$ cat src/rtl/controle_multiciclo.sv
// controle_multiciclo -- multi-cycle control unit (Moore FSM).
//
// Sequences each instruction through FETCH, DECODE, EXEC, MEM and WB.
// IN waits in IOWAIT, and HLT parks the FSM in HALT until reset.
// The opcode is decoded in DECODE and latched there. From EXEC until the
// return to FETCH, every datapath select comes from that latch, so later
// changes on opcode have no effect.
//
// Ports:
//   clk, rst             clock, asynchronous active-high reset
//   opcode [OPW-1:0]     instruction register opcode field
//   io_valid             input device has data on the bus
//   PCWrite, IRWrite     PC / instruction register load strobes
//   ALUOp [ALUW-1:0]     ALU operation
//   ALUsrc, IMsel[1:0]   ALU B operand select, immediate format
//   RSsel, RTsel, SZ     register-port selects, pass-through/zero-base mode
//   Branch, Jump, JR, JAL  PC control
//   MemRead, MemWrite, MemToReg, RegWrite  memory / write-back strobes
//   PilhaE, PilhaOP      stack enable / operation
//   IOE, IOsel           I/O port enable, 1 = input
//   HLT                  processor halted
//   state [2:0]          debug view of the FSM state
//
// IN handshake: io_valid is a level-sensitive "data present" flag and it is
// only looked at in IOWAIT. The cycle that sees io_valid=1 is the transfer
// cycle: RegWrite is asserted and the FSM returns to FETCH. There is no
// ready signal. IOE/IOsel held high in IOWAIT tell the device that the
// processor is waiting.
module controle_multiciclo #(
    parameter int OPW      = 6,
    parameter int ALUW     = 4,
    parameter int MEM_WAIT = 0
) (
    input  logic            clk,
    input  logic            rst,
    input  logic [OPW-1:0]  opcode,
    input  logic            io_valid,
    output logic            PCWrite,
    output logic            IRWrite,
    output logic [ALUW-1:0] ALUOp,
    output logic            ALUsrc,
    output logic [1:0]      IMsel,
    output logic            RSsel,
    output logic            RTsel,
    output logic            SZ,
    output logic            Branch,
    output logic            Jump,
    output logic            JR,
    output logic            JAL,
    output logic            MemRead,
    output logic            MemWrite,
    output logic            MemToReg,
    output logic            RegWrite,
    output logic            PilhaE,
    output logic            PilhaOP,
    output logic            IOE,
    output logic            IOsel,
    output logic            HLT,
    output logic [2:0]      state
);

    localparam logic [2:0] S_FETCH  = 3'd0;
    localparam logic [2:0] S_DECODE = 3'd1;
    localparam logic [2:0] S_EXEC   = 3'd2;
    localparam logic [2:0] S_MEM    = 3'd3;
    localparam logic [2:0] S_WB     = 3'd4;
    localparam logic [2:0] S_IOWAIT = 3'd5;
    localparam logic [2:0] S_HALT   = 3'd6;

    // Instruction classes. Only the class is needed to choose the next state.
    localparam logic [3:0] C_NOP   = 4'd0;
    localparam logic [3:0] C_ALU   = 4'd1;  // ALU R, ALU imm, move, li
    localparam logic [3:0] C_BR    = 4'd2;
    localparam logic [3:0] C_LOAD  = 4'd3;
    localparam logic [3:0] C_STORE = 4'd4;
    localparam logic [3:0] C_J     = 4'd5;
    localparam logic [3:0] C_JR    = 4'd6;
    localparam logic [3:0] C_JAL   = 4'd7;
    localparam logic [3:0] C_IN    = 4'd8;
    localparam logic [3:0] C_OUT   = 4'd9;
    localparam logic [3:0] C_HLT   = 4'd10;

    logic [2:0]      state_q, state_d;
    logic [3:0]      wcnt_q, wcnt_d;

    // Decode latch
    logic [3:0]      cls_q;
    logic [ALUW-1:0] aluop_q;
    logic            alusrc_q, rssel_q, rtsel_q, sz_q, pilha_q;
    logic [1:0]      imsel_q;

    // Combinational decode of the live opcode (used only in DECODE)
    logic [3:0]      dec_cls;
    logic [ALUW-1:0] dec_aluop;
    logic            dec_alusrc, dec_rssel, dec_rtsel, dec_sz, dec_pilha;
    logic [1:0]      dec_imsel;
    logic [31:0]     op_u;

    assign op_u = 32'(opcode);

    always_comb begin
        dec_cls    = C_NOP;
        dec_aluop  = '0;
        dec_alusrc = 1'b0;
        dec_imsel  = 2'd0;
        dec_rssel  = 1'b0;
        dec_rtsel  = 1'b0;
        dec_sz     = 1'b0;
        dec_pilha  = 1'b0;
        case (op_u) inside
            [32'h00:32'h06]: begin dec_cls = C_ALU; dec_aluop = ALUW'(op_u); end
            32'h07: begin dec_cls = C_ALU; dec_alusrc = 1'b1; dec_aluop = ALUW'(0); end
            32'h08: begin dec_cls = C_ALU; dec_alusrc = 1'b1; dec_aluop = ALUW'(1); end
            32'h09: begin dec_cls = C_ALU; dec_alusrc = 1'b1; dec_aluop = ALUW'(2); end
            32'h0A: begin dec_cls = C_ALU; dec_alusrc = 1'b1; dec_aluop = ALUW'(4); end
            32'h0B: begin dec_cls = C_ALU; dec_alusrc = 1'b1; dec_aluop = ALUW'(5); end
            32'h0C: begin dec_cls = C_ALU; dec_aluop = ALUW'(13); end  // sr
            32'h0D: begin dec_cls = C_ALU; dec_aluop = ALUW'(12); end  // sl
            [32'h0E:32'h12]: begin
                dec_cls   = C_BR;
                dec_rssel = 1'b1;
                dec_rtsel = 1'b1;
                dec_imsel = 2'd1;
                case (op_u)
                    32'h0E:  dec_aluop = ALUW'(8);   // bge
                    32'h0F:  dec_aluop = ALUW'(7);   // beq
                    32'h10:  dec_aluop = ALUW'(11);  // bgt
                    32'h11:  dec_aluop = ALUW'(10);  // blt
                    default: dec_aluop = ALUW'(9);   // ble
                endcase
            end
            32'h13: begin dec_cls = C_ALU; dec_sz = 1'b1; dec_rtsel = 1'b1; end
            32'h14: begin
                dec_cls = C_ALU; dec_sz = 1'b1; dec_alusrc = 1'b1; dec_imsel = 2'd1;
            end
            32'h15: begin
                dec_cls = C_LOAD; dec_sz = 1'b1; dec_alusrc = 1'b1; dec_imsel = 2'd1;
            end
            32'h16: begin
                dec_cls = C_STORE; dec_sz = 1'b1; dec_alusrc = 1'b1; dec_imsel = 2'd1;
                dec_rssel = 1'b1;
            end
            32'h17: dec_cls = C_LOAD;
            32'h18: begin dec_cls = C_STORE; dec_rssel = 1'b1; dec_rtsel = 1'b1; end
            32'h19: begin dec_cls = C_LOAD; dec_alusrc = 1'b1; end
            32'h1A: begin
                dec_cls = C_STORE; dec_alusrc = 1'b1; dec_rssel = 1'b1; dec_rtsel = 1'b1;
            end
            32'h1B: begin dec_cls = C_J; dec_imsel = 2'd2; end
            32'h1C: begin dec_cls = C_JR; dec_rssel = 1'b1; end
            32'h1D: begin dec_cls = C_JAL; dec_imsel = 2'd2; end
            32'h1E: begin dec_cls = C_STORE; dec_rssel = 1'b1; dec_pilha = 1'b1; end
            32'h1F: begin dec_cls = C_LOAD; dec_pilha = 1'b1; end
            32'h20: dec_cls = C_IN;
            32'h21: begin dec_cls = C_OUT; dec_rssel = 1'b1; end
            32'h23: dec_cls = C_HLT;
            default: dec_cls = C_NOP;
        endcase
    end

    // Next-state logic
    always_comb begin
        state_d = state_q;
        wcnt_d  = wcnt_q;
        case (state_q)
            S_FETCH:  state_d = S_DECODE;
            S_DECODE: begin
                case (dec_cls)
                    C_HLT:   state_d = S_HALT;
                    C_IN:    state_d = S_IOWAIT;
                    C_NOP:   state_d = S_FETCH;
                    default: state_d = S_EXEC;
                endcase
            end
            S_EXEC: begin
                case (cls_q)
                    C_ALU:   state_d = S_WB;
                    C_LOAD, C_STORE: begin
                        state_d = S_MEM;
                        wcnt_d  = 4'(MEM_WAIT);
                    end
                    default: state_d = S_FETCH;
                endcase
            end
            S_MEM: begin
                if (wcnt_q == 4'd0) begin
                    state_d = (cls_q == C_LOAD) ? S_WB : S_FETCH;
                end else begin
                    wcnt_d = wcnt_q - 4'd1;
                end
            end
            S_WB:     state_d = S_FETCH;
            S_IOWAIT: if (io_valid) state_d = S_FETCH;
            S_HALT:   state_d = S_HALT;
            default:  state_d = S_FETCH;
        endcase
    end

    always_ff @(posedge clk or posedge rst) begin
        if (rst) begin
            state_q  <= S_FETCH;
            wcnt_q   <= 4'd0;
            cls_q    <= C_NOP;
            aluop_q  <= '0;
            alusrc_q <= 1'b0;
            imsel_q  <= 2'd0;
            rssel_q  <= 1'b0;
            rtsel_q  <= 1'b0;
            sz_q     <= 1'b0;
            pilha_q  <= 1'b0;
        end else begin
            state_q <= state_d;
            wcnt_q  <= wcnt_d;
            if (state_q == S_DECODE) begin
                cls_q    <= dec_cls;
                aluop_q  <= dec_aluop;
                alusrc_q <= dec_alusrc;
                imsel_q  <= dec_imsel;
                rssel_q  <= dec_rssel;
                rtsel_q  <= dec_rtsel;
                sz_q     <= dec_sz;
                pilha_q  <= dec_pilha;
            end
        end
    end

    assign state = state_q;

    // Outputs. rst gates every output so that nothing leaks while reset is
    // held, including the FETCH strobes of the reset state.
    logic sel_en;
    assign sel_en = !rst && (state_q == S_EXEC || state_q == S_MEM ||
                             state_q == S_WB   || state_q == S_IOWAIT);

    always_comb begin
        ALUOp   = sel_en ? aluop_q  : '0;
        ALUsrc  = sel_en ? alusrc_q : 1'b0;
        IMsel   = sel_en ? imsel_q  : 2'd0;
        RSsel   = sel_en ? rssel_q  : 1'b0;
        RTsel   = sel_en ? rtsel_q  : 1'b0;
        SZ      = sel_en ? sz_q     : 1'b0;
        PilhaE  = sel_en ? pilha_q  : 1'b0;
        PilhaOP = sel_en ? pilha_q  : 1'b0;
    end

    always_comb begin
        PCWrite  = 1'b0;
        IRWrite  = 1'b0;
        Branch   = 1'b0;
        Jump     = 1'b0;
        JR       = 1'b0;
        JAL      = 1'b0;
        MemRead  = 1'b0;
        MemWrite = 1'b0;
        MemToReg = 1'b0;
        RegWrite = 1'b0;
        IOE      = 1'b0;
        IOsel    = 1'b0;
        HLT      = 1'b0;
        if (!rst) begin
            case (state_q)
                S_FETCH: begin
                    IRWrite = 1'b1;
                    PCWrite = 1'b1;
                end
                S_EXEC: begin
                    case (cls_q)
                        C_BR:  Branch = 1'b1;
                        C_J:   begin Jump = 1'b1; PCWrite = 1'b1; end
                        C_JR:  begin Jump = 1'b1; PCWrite = 1'b1; JR = 1'b1; end
                        C_JAL: begin
                            Jump = 1'b1; PCWrite = 1'b1; JAL = 1'b1; RegWrite = 1'b1;
                        end
                        C_OUT: IOE = 1'b1;
                        default: ;
                    endcase
                end
                S_MEM: begin
                    MemRead  = (cls_q == C_LOAD);
                    MemWrite = (cls_q == C_STORE);
                end
                S_WB: begin
                    RegWrite = 1'b1;
                    MemToReg = (cls_q == C_LOAD);
                end
                S_IOWAIT: begin
                    IOE      = 1'b1;
                    IOsel    = 1'b1;
                    RegWrite = io_valid;
                end
                S_HALT:  HLT = 1'b1;
                default: ;
            endcase
        end
    end

endmodule

$ cat config.mk
export PLATFORM = asap7
export DESIGN_NAME = controle_multiciclo
export DESIGN_NICKNAME = d
export VERILOG_FILES = /design/src/rtl/controle_multiciclo.sv
export SDC_FILE = /design/constraint.sdc
export NUM_CORES = 1
export LEC_CHECK = 0
export BUFFER_PORTS_ARGS = -buffer_cell BUFx2_ASAP7_75t_R
export CAP_MARGIN = 15
export CORE_UTILIZATION = 40
export CORNER = BC
export CTS_BUF_LIST = BUFx4_ASAP7_75t_R
export CTS_CLUSTER_DIAMETER = 50
export DETAILED_ROUTE_END_ITERATION = 16
export GPL_TIMING_DRIVEN = 0
export PLACE_DENSITY = 0.61
export SYNTH_ARGS = -nofsm -noshare
export SYNTH_HDL_FRONTEND = slang
export SYNTH_SLANG_ARGS = --single-unit
$ cat constraint.sdc
# times in ps, capacitances in fF
create_clock -name clk -period 190 [get_ports clk]
set_input_delay 19 -clock clk [delete_from_list [all_inputs] [get_ports clk]]
set_output_delay 19 -clock clk [all_outputs]
set_load 0.5 [all_outputs]
# [Word-level counts from Yosys, hierarchy flattened]
# Cells that the tools add are included.
[word_totals] regBits=22 in_bits=9 out_inout_bits=28 word_cells=271
[op_classes] add_sub_neg=1 magnitude_cmp=4 n_eq_ne=47 muxes=194 reduce_logical=15
[op_table] operator="$mux 4" n=37
[op_table] operator="$mux 1" n=125
[op_table] operator="$eq 6x5->1 const B" n=15
[op_table] operator="$eq 6x4->1 const B" n=8
[op_table] operator="$mux 2" n=21
[op_table] operator="$eq 6x6->1 const B" n=3
[op_table] operator="$pmux 3 s6" n=1
[op_table] operator="$eq 4x3->1 const B" n=4
[op_table] operator="$pmux 4 s4" n=1
[op_table] operator="$eq 4x4->1 const B" n=3
[op_table] operator="$eq 3x3->1 const B" n=3
[op_table] operator="$mux 3" n=3
[op_table] operator="$pmux 3 s3" n=1
[op_table] operator="$eq 4x2->1 const B" n=2
[op_table] operator="$logic_not 4->1" n=2
[op_table] operator="$pmux 4 s2" n=1
[op_table] operator="$eq 3x2->1 const B" n=2
[op_table] operator="$eq 6x3->1 const B" n=1
[op_table] operator="$ge 6x1->1 const B" n=1
[op_table] operator="$ge 6x4->1 const B" n=1
[op_table] operator="$le 6x3->1 const B" n=1
[op_table] operator="$le 6x5->1 const B" n=1
[op_table] operator="$ne 2x2->1 const B" n=3
[op_table] operator="$pmux 3 s2" n=1
[op_table] operator="15 further kinds" n=20

# [Depth between registers and ports, before layout]
# Gate-level depths: netlist (run 1).
[depth] ltp_word=29 ltp_mapped=6 depth_no_buf=5

# [Worst setup path before layout (run 1)]
# OpenSTA, ideal clock, no wires.
[synth_path] path_type="reg2out" from="reg state_q[1] (netlist: state[1])" to="out RegWrite" arrival_ps=146.5 required_time_ps=171.0 setup_slack_ps=24.5 stages_incl_launch_ff=7 n_path_buf=1 path_cell_list="DFFASRHQNx1 > BUFx4f > INVx4 > AND3x1 > AND4x1 > AND2x4 > AO21x2"
[synth_via] elab_chain_len=3 word_cells_on_any_way=5 classes_between="3 x eq/ne; 2 x mux"
[synth_rtl] item="from (decl)" line_no="83" rtl="logic [2:0] state_q, state_d;"
[synth_rtl] item="from (signal assigned)" line_no="212" rtl="state_q <= state_d;"
[synth_rtl] item="$eq 3x3->1 / $eq 3x2->1 (equally long branches)" line_no="261" rtl="case (state_q)"
[synth_rtl] item="$pmux 1 s3 *" line_no="261"
[synth_rtl] item="$mux 1 *" line_no="260" rtl="if (!rst) begin"
[synth_rtl] item="to (decl)" line_no="53" rtl="output logic RegWrite,"
# Mark *: on every way between the ends. The rest lies on a longest branch, timed or not.

# [Final worst setup path (run 1)]
# Ends and elaborated chain as after synthesis.

==> impl_metrics.yaml, run 1 <==
run_status:
  status: "complete, but fails checks"
  violations: "setup timing"
clock_network:
  cts_hold_buf: 0
  clkTransAtPathRegs_ps: 20
  cts.sinks: 22
  htreeDepth: 1
  insertion_delay_ps: 40
  cts_tree: "built"
  root_buffer: "BUFx4"
  clock_path_buffers: 2
  cts_buffers: 3
layout:
  stdcell_area_um2: 34.3
  area.growth.synth_to_final_pct: 30.5
  final_cells: 345
  diodes: 0
  final_core_util_pct: 54.5
  fin_nets: 297
  final_layout_size_suffix_gt1_share_pct: 40.1
sta:
  timing.final.ws_setup_ps: -24.8
  slew_viol_final: 0
  worst_pin_slew_ps: 99.9
  fin_worst_skew_ps: 2.46
  timing.fmax_mhz: 4650
  finalSetupViolations: 24
  hold_viol: 0
  maxSlewHeadroom_pct: 68.8
  worst_hold_slack_ps: 7.37
  fin_crit_ps: 215
  rsz0062_at_grt: "yes"
  timing.final.crit_share_pct: 113
min_path:
  hp-start: "opcode[0]"
  holdPathEnd: "aluop_q[3]"
  holdPathStages: 3
  hp-class: "in -> reg"
place:
  io_buffers: 34
  post-place-cells: 325
  placed_area_um2: 31.4
  place_congestion: 0.555
  dp.final_hpwl_um: 440
floorplanning:
  die-area_um2: 102
  die_h_um: 10.1
  die_w_um: 10.1
  core-area_um2: 63.0
  fp-row-count: 29
  boundaryPins: 37
  initial_core_util_pct: 41.7
grt:
  grt_overflow: 0
  grt_max_degree: 32
  grt_usage_pct: 7.28
  grt_pass1_vias: 2152
  grt_pass1_wl_um: 971
routing:
  drt_first_pass_iters: 3
  num_vias: 2277
  vias_per_cell: 6.60
  ant_nets: 0
  wire_per_inst_um: 1.72
  route.detailed.drc: 0
  wl_um: 593
  drt_iter0_drc: 68
setup_path:
  worstPathArrival_ps: 196
  crit_required_ps: 171
  worstPathMaxFanout: 4
  reg2reg_to: "state[2]"
  r2r_slack_ps: 9
  rr_worst_depth: 9
  critical_path_class: "reg -> out"
  cp-end-kind: "primary output"
  r2r_start: "state[1]"
  critPathLaunchType: "flop"
synthesis:
  synth.top_cells.by_area: "DFFASRHQNx1, AND3x1, AO21x1"
  synth-seq-area-share_pct: 31.7
  synth_top_area_share_pct: 31.7
  synth_most_common_cell: "DFFASRHQNx1"
  syn_avg_cell_area_um2: 0.124
  ys.flop_type: "DFFASRHQNx1"
  syn_area_um2: 26.3
  synth-seq-cells: 22
  yosys_warnings: 1
  syn_inst: 212
  netlist-cell-type-count: 39
  synth_common_cells: "DFFASRHQNx1, AND3x1, AO21x1, INVx1, NOR2x1"
  async_reset_ff_share_pct: 100
  synth_top_cell_by_area: "DFFASRHQNx1"
run:
  drv_cap: 0
power:
  peakVddDrop_uv: 8290
  p_leak_nw: 20.3
  powerDensity_nw_per_um2: 31500
  finalPower_w: 0.00108
==> report_power, final <==
part           leakage [nW]  internal [W]  switching [W]  total (W)
clock network         0.277     0.0000410      0.0000584  0.0000994
logic                  17.6      0.000363       0.000335   0.000698
registers              2.39      0.000236      0.0000491   0.000285
total                  20.3      0.000639       0.000443    0.00108
==> worst max path at each step <==
stage / start / end / slack (ps) / depth (start not counted)
6_report: state[1] / RegWrite / -25 / 7
5_1_grt: state[1] / RegWrite / -30 / 7
4_1_cts: state[1] / RegWrite / -25 / 7
3_5_place_dp: rst / ALUOp[0] / -6 / 6
3_3_place_gp: rst / RTsel / -6 / 6
2_1_floorplan: state[1] / RegWrite / 24 / 6
==> cell type report <==
class                           count  area (µm²)
Fill cell                         380        28.7
Multi-Input combinational cell    150        15.7
Sequential cell                    22        8.34
Timing Repair Buffer               50        4.43
Tap cell                           58        1.69
Buffer                             16        1.65
Inverter                           23        1.21
Tie cell                           22       0.962
Clock buffer                        3       0.306
Clock inverter                      1      0.0729
==> registers in the layout (all words and copies together), names as in the netlist, 2 cells and up <==
register  count
aluop_q       4
cls_q         4
wcnt_q        4
state         3
imsel_q       2
==> placed cells by master (no fill, tap or decap), drive strengths merged, types with 10 or more instances in the layout <==
master and instances:
AND2 10, OR3 11, AND3 20, NOR2 15, TIEHI 22, NAND2 11, AND4 12, AO21 19
BUF 69, DFFASRHQN 22, INV 24
==> worst max-delay path, stage by stage, from the launching register on <==
cell and delay (ps):
DFFASRHQNx1 44, BUFx6f 18, INVx5 6, AND3x4 20, AND4x2 31, AND2x4 15
AO21x2 11, BUFx3 11
==> cells by family after synthesis <==
family	after synthesis	share of synthesized area, %
xor+xnor	4	2.49
simple gates	95	33.6
buf+inv	39	10.2
other cells	1	0.166
compound gates	51	21.8
flops	22	31.7
==> repair_timing <==
action | CTS | global route
pin swaps | 6 | 8
setup buffers | 12 | 5
gates resized for setup | 34 | 7
endpoints found under the setup margin | 19 | 33
==> metrics by stage <==
stage | setup TNS [ps] | setup WS, ps
final | -365 | -24.8
after global routing | -514 | -30.4
after CTS | -335 | -24.7
after floorplan | 0 | 24.5
after global placement | -38.5 | -5.66
after detailed placement | -40.9 | -6.44
==> per-layer routing <==
metal	track usage, %	routed length, µm	share of wire, %
M2	16.4	225	38
M3	15.0	298	50
M4	2.15	52	8.8
M5	1.73	16	2.7
M6	0	0	0
M7	0	0	0
(Power assumes the default switching activity.)
==> run 2: changes to the inputs <==
--- a/config.mk
+++ b/config.mk
@@ -5,6 +5,7 @@
 export SDC_FILE = /design/constraint.sdc
 export NUM_CORES = 1
 export LEC_CHECK = 0
+export ABC_AREA = 1
 export BUFFER_PORTS_ARGS = -buffer_cell BUFx2_ASAP7_75t_R
 export CAP_MARGIN = 15
 export CORE_UTILIZATION = 40
==> impl_metrics.yaml, run 2 <==
sta:
  worst_pin_slew_ps: 94.7
  maxSlewHeadroom_pct: 70.4
  timing.final.crit_share_pct: 111
  rsz0062_at_grt: "yes"
  finalSetupViolations: 24
  timing.fmax_mhz: 4750
  fin_worst_skew_ps: 1.93
  hold_viol: 0
  fin_crit_ps: 210
  slew_viol_final: 0
  timing.final.ws_setup_ps: -20.5
  setup_tns_ps: -302
clock_network:
  root_buffer: "BUFx4"
  insertion_delay_ps: 40
  cts_buffers: 3
  clkTransAtPathRegs_ps: 19
  cts.sinks: 22
  htreeDepth: 1
  clock_path_buffers: 2
  cts_tree: "built"
routing:
  route.detailed.drc: 0
  num_vias: 2171
  vias_per_cell: 5.93
  ant_nets: 0
  wire_per_inst_um: 1.55
  drt_first_pass_iters: 3
  drt_iter0_drc: 70
  wl_um: 568
synthesis:
  syn_area_um2: 27.8
  syn_avg_cell_area_um2: 0.122
  synth_common_cells: "NOR2x1, NAND2x1, INVx1"
  synth-seq-area-share_pct: 30.0
  netlist-cell-type-count: 35
  syn_inst: 228
  synth_top_area_share_pct: 30.0
  yosys_warnings: 1
  synth-seq-cells: 22
  synth_top_cell_by_area: "DFFASRHQNx1"
  synth_most_common_cell: "NOR2x1"
  async_reset_ff_share_pct: 100
  synth.top_cells.by_area: "DFFASRHQNx1, NOR2x1, NAND2x1"
  ys.flop_type: "DFFASRHQNx1"
layout:
  stdcell_area_um2: 35.9
  final_cell_mix: "BUFx3, NAND2x1, NOR2x1, INVx1, BUFx2"
  largest_registers: "aluop_q x4, cls_q x4, wcnt_q x4"
  area.growth.synth_to_final_pct: 29.4
  final_cells: 366
  fin_nets: 316
  diodes: 0
  final_layout_size_suffix_gt1_share_pct: 35.6
  layout_commonest_cell: "BUFx3"
setup_path:
  crit_top_cell: "AND3x4"
  worstPathMaxFanout: 4
  critical-path-top-delay-family: "simple AND/OR/NAND/NOR gates"
  crit_buf_inv: 2
  critPathLaunchType: "flop"
  cp-end-kind: "primary output"
  cp_cell_sequence: "INVx2 > AND3x4 > AND3x4 > AND3x4 > AO21x1 > BUFx3"
  crit_required_ps: 171
  cp_slowest_stage_delay_ps: 55
  slowest_stage: "DFFASRHQNx1"
  critical_path_class: "reg -> out"
  worstPathArrival_ps: 191
place:
  post-place-cells: 341
  io_buffers: 32
  dp.final_hpwl_um: 429
  placed_area_um2: 32.8
  place_congestion: 0.536
power:
  peakVddDrop_uv: 7520
  p_leak_nw: 21.6
  powerDensity_nw_per_um2: 32700
floorplanning:
  die-area_um2: 107
  boundaryPins: 37
  initial_core_util_pct: 41.5
  die_w_um: 10.3
  fp-row-count: 30
  core-area_um2: 66.9
  die_h_um: 10.3
run_status:
  violations: "setup timing"
  status: "complete, but fails checks"
grt:
  grt_pass1_wl_um: 934
  grt_usage_pct: 6.61
  grt_max_degree: 32
  grt_overflow: 0
  grt_pass1_vias: 2109
min_path:
  hp-class: "in -> reg"
run:
  drv_cap: 0
## run 2: worst paths after layout
kind / from / end / slack (ps) / depth (start not counted)
worst max-delay path: state[1] / RegWrite / -20 / 6
worst min-delay path: opcode[1] / aluop_q[3] / 9 / 3
worst max register to register: state[1] / wcnt_q[2] / -8 / 10
worst min register to register: alusrc_q / alusrc_q / 41 / 1
max in group asynchronous: rst / alusrc_q / 154 / 3
min in group asynchronous: rst / wcnt_q[3] / 16 / 3
## run 2: cells by family (layout without fill, tap and decap cells)
family	count (synthesis)	after routing	synth area share [%]
and+or+nand+nor	107	107	38.0
buffers and inverters	45	102	10.4
AOI/OAI and AO/OA	52	52	20.8
DFF	22	22	30.0
other	1	22	0.158
xor gates and xnor gates	1	1	0.578
## run 2: area by class of cell
| cell class | instances | area, µm² |
|---|---|---|
| fill | 398 | 31.0 |
| multi-input combinational | 160 | 17.0 |
| sequential | 22 | 8.34 |
| timing repair buffer | 53 | 4.45 |
| tap | 60 | 1.75 |
| inverter | 33 | 1.72 |
| buffer | 12 | 1.28 |
| tie | 22 | 0.962 |
| clock buffer | 3 | 0.306 |
| clock inverter | 1 | 0.0583 |
## run 2: repair_timing
| item | 4_1_cts | 5_1_grt |
|---|---|---|
| gates resized for setup | 19 | 12 |
| setup buffers | 12 | 7 |
| gates cloned | 1 | 0 |
| endpoints found under the setup margin | 21 | 28 |
| hold buffers | 1 | 0 |
| endpoints found under the hold margin | 1 | 0 |
| pin swaps | 2 | 5 |
## run 2: per-layer routing
layer  track usage (%)  vias up  wire length [µm]
M5                1.60        0                14
M6                   0        0                 0
M3                14.0       79               292
M7                   0        -                 0
M2                14.3     1196               224
M4                1.95       18                37
M1                   -      878                 -
## run 2: tightest hold or removal path: cells and delay by family
| family | cells | cell delay [ps] |
|---|---|---|
| simple gates | 1 | 19 |
| buf+inv | 1 | 16 |
| compound gates | 1 | 7 |
## run 2: stage by stage
| stage | power (W) | util, % | setup slack, ps | hold WS (ps) |
|---|---|---|---|---|
| after floorplan | 0.000854 | - | 15.9 | 37.8 |
| after global placement | 0.000949 | 49.0 | 2.38 | 40.6 |
| after detailed placement | 0.000952 | 49.0 | 3.04 | 40.8 |
| after CTS | 0.00114 | 52.2 | -20.2 | 7.79 |
| after global routing | 0.00122 | 53.7 | -24.3 | 8.09 |
| final | 0.00117 | 53.7 | -20.5 | 8.96 |
## run 2: power by group
| group | internal (W) | switching [W] | total [W] |
|---|---|---|---|
| combinational | 0.000370 | 0.000377 | 0.000747 |
| clock | 0.0000399 | 0.0000549 | 0.0000948 |
| sequential | 0.000266 | 0.0000657 | 0.000332 |
==> run 3: changes to the inputs <==
--- a/config.mk
+++ b/config.mk
@@ -8,13 +8,15 @@
 export ABC_AREA = 1
 export BUFFER_PORTS_ARGS = -buffer_cell BUFx2_ASAP7_75t_R
 export CAP_MARGIN = 15
+export CELL_PAD_IN_SITES_DETAIL_PLACEMENT = 0
+export CELL_PAD_IN_SITES_GLOBAL_PLACEMENT = 1
 export CORE_UTILIZATION = 40
 export CORNER = BC
 export CTS_BUF_LIST = BUFx4_ASAP7_75t_R
 export CTS_CLUSTER_DIAMETER = 50
 export DETAILED_ROUTE_END_ITERATION = 16
 export GPL_TIMING_DRIVEN = 0
-export PLACE_DENSITY = 0.61
+export PLACE_DENSITY = 0.74
 export SYNTH_ARGS = -nofsm -noshare
 export SYNTH_HDL_FRONTEND = slang
 export SYNTH_SLANG_ARGS = --single-unit
==> impl_metrics.yaml, run 3 (synthesis gave the netlist of run 2 again) <==
setup_path:
  crit_required_ps: 171
  crit_buf_inv: 3
  cp_cell_sequence: "BUFx3 > AND2x4 > OR3x2 > BUFx6f > NOR2x1 > BUFx3"
  critical_path_class: "reg -> out"
  rr_worst_depth: 8
  critPathLaunchType: "flop"
  cp_slowest_stage_delay_ps: 41
  worst-path-stages: 6
  slowest_stage: "DFFASRHQNx1"
  cp-end-kind: "primary output"
  worstPathMaxFanout: 5
  critical-path-top-delay-family: "simple AND/OR/NAND/NOR gates"
  worstPathArrival_ps: 191
  crit_top_cell: "BUFx3"
layout:
  stdcell_area_um2: 36.8
  fin_nets: 316
  layout_commonest_cell: "BUFx3"
  final_cells: 366
  seqCellArea_um2: 8.34
  largest_registers: "aluop_q x4, cls_q x4, wcnt_q x4"
  multi_input_area_um2: 17.6
  final_cell_mix: "BUFx3, NAND2x1, INVx1"
  fillers: 406
  diodes: 0
  area.growth.synth_to_final_pct: 32.7
  final_layout_size_suffix_gt1_share_pct: 37.3
sta:
  timing.final.crit_share_pct: 111
  fin_worst_skew_ps: 2.98
  finalSetupViolations: 20
  maxSlewHeadroom_pct: 70.5
  hold_viol: 0
  timing.fmax_mhz: 4760
  timing.final.ws_setup_ps: -20.1
  fin_crit_ps: 210
  rsz0062_at_grt: "yes"
  slew_viol_final: 0
  worst_pin_slew_ps: 94.4
clock_network:
  insertion_delay_ps: 40
  cts_tree: "built"
  htreeDepth: 1
  root_buffer: "BUFx4"
  clkTransAtPathRegs_ps: 20
  clock_path_buffers: 2
  cts_buffers: 3
  cts.sinks: 22
floorplanning:
  core-area_um2: 66.9
  die-area_um2: 107
  die_h_um: 10.3
  die_w_um: 10.3
  fp-row-count: 30
  initial_core_util_pct: 41.5
  boundaryPins: 37
power:
  p_sw_share_pct: 42.6
  seq_power_share_pct: 27.8
  clkPwrFrac_pct: 8.1
  p_switching_w: 0.000519
  p_leak_nw: 22.3
  powerDensity_nw_per_um2: 33000
  internal_power_w: 0.000697
  p_comb_share_pct: 64.1
  peakVddDrop_uv: 6610
run:
  drv_cap: 0
place:
  place_congestion: 0.532
  io_buffers: 32
  placed_area_um2: 32.8
  pre_cts_ws_ps: 2.20
  post-place-cells: 341
  dp.final_hpwl_um: 439
routing:
  num_vias: 2125
  drt_iter0_drc: 61
  ant_nets: 0
  wl_m4_um: 24
  dr_wl_m3_um: 296
  drt_first_pass_iters: 3
  wire_per_inst_um: 1.56
  vias_per_cell: 5.81
  route.detailed.drc: 0
  wl_um: 572
  wl_m2_um: 236
grt:
  use_m2_pct: 15.1
  grt_overflow: 0
  grt_use_m4_pct: 1.35
  grt_pass1_vias: 2075
  grt_max_degree: 32
  use_m3_pct: 14.4
  busiest_layer: "M2"
  grt_pass1_wl_um: 948
  grt_usage_pct: 6.77
run_status:
  status: "complete, but fails checks"
  violations: "setup timing"
min_path:
  hp-class: "in -> reg"
  holdPathStages: 4
[run 3: changes by cell type in the layout (fill, tap and decap cells not counted), moves of 5 or more]
cell / delta
BUFx3: +12
NOR2x1: -5
BUFx2: -13
NOR2x2: +5
[run 3: layer usage]
metal	part of all wire (%)	vias to the layer above
M4	4.2	20
M2	41	1161
M1	-	878
M7	0	-
M5	2.4	0
M6	0	0
M3	52	66
[run 3: final timing paths]
check	from	end	slack, ps
worst max-delay path	state[2]	ALUOp[1]	-20
worst min-delay path	opcode[2]	aluop_q[2]	9
worst max register to register	state[0]	state[2]	4
worst min register to register	alusrc_q	alusrc_q	41
max in group asynchronous	rst	aluop_q[3]	154
min in group asynchronous	rst	wcnt_q[2]	13
[run 3: what timing repair did]
action / 4_1_cts / 5_1_grt
gates cloned: 1 / 0
hold buffers: 1 / 0
endpoints found under the hold margin: 1 / 0
pin swaps: 4 / 5
resized for setup: 48 / 3
setup buffers: 17 / 3
endpoints found under the setup margin: 21 / 22
[run 3: worst min-delay path, delay by kind of cell]
family	cells	cell delay, ps
AOI/OAI and AO/OA	1	7
buffers and inverters	2	26
and+or+nand+nor	1	11
[run 3: cell type report]
| class | instances | area share, % |
|---|---|---|
| multi-input combinational | 160 | 47.7 |
| sequential | 22 | 22.6 |
| timing repair buffer | 53 | 13.2 |
| tap | 60 | 4.75 |
| inverter | 33 | 4.67 |
| buffer | 12 | 3.44 |
| tie | 22 | 2.61 |
| clock buffer | 3 | 0.831 |
| clock inverter | 1 | 0.198 |
[run 3: power by group through the flow]
stage | Combinational (W) | Clock, W | Sequential (W)
2_1_floorplan | 0.000516 | 0 | 0.000339
3_3_place_gp | 0.000602 | 0 | 0.000347
3_5_place_dp | 0.000605 | 0 | 0.000347
4_1_cts | 0.000780 | 0.0000990 | 0.000336
5_1_grt | 0.000814 | 0.000103 | 0.000343
6_report | 0.000780 | 0.0000984 | 0.000338
[run 3: per-stage QoR]
stage | power (W) | TNS (ps) | util [%] | hold slack (ps)
after floorplan | 0.000854 | 0 | - | 37.8
after global placement | 0.000949 | 0 | 49.0 | 40.8
after detailed placement | 0.000952 | 0 | 49.0 | 41.2
after CTS | 0.00121 | -287 | 54.7 | 8.47
after global routing | 0.00126 | -368 | 55.0 | 9.47
final | 0.00122 | -276 | 55.0 | 9.01
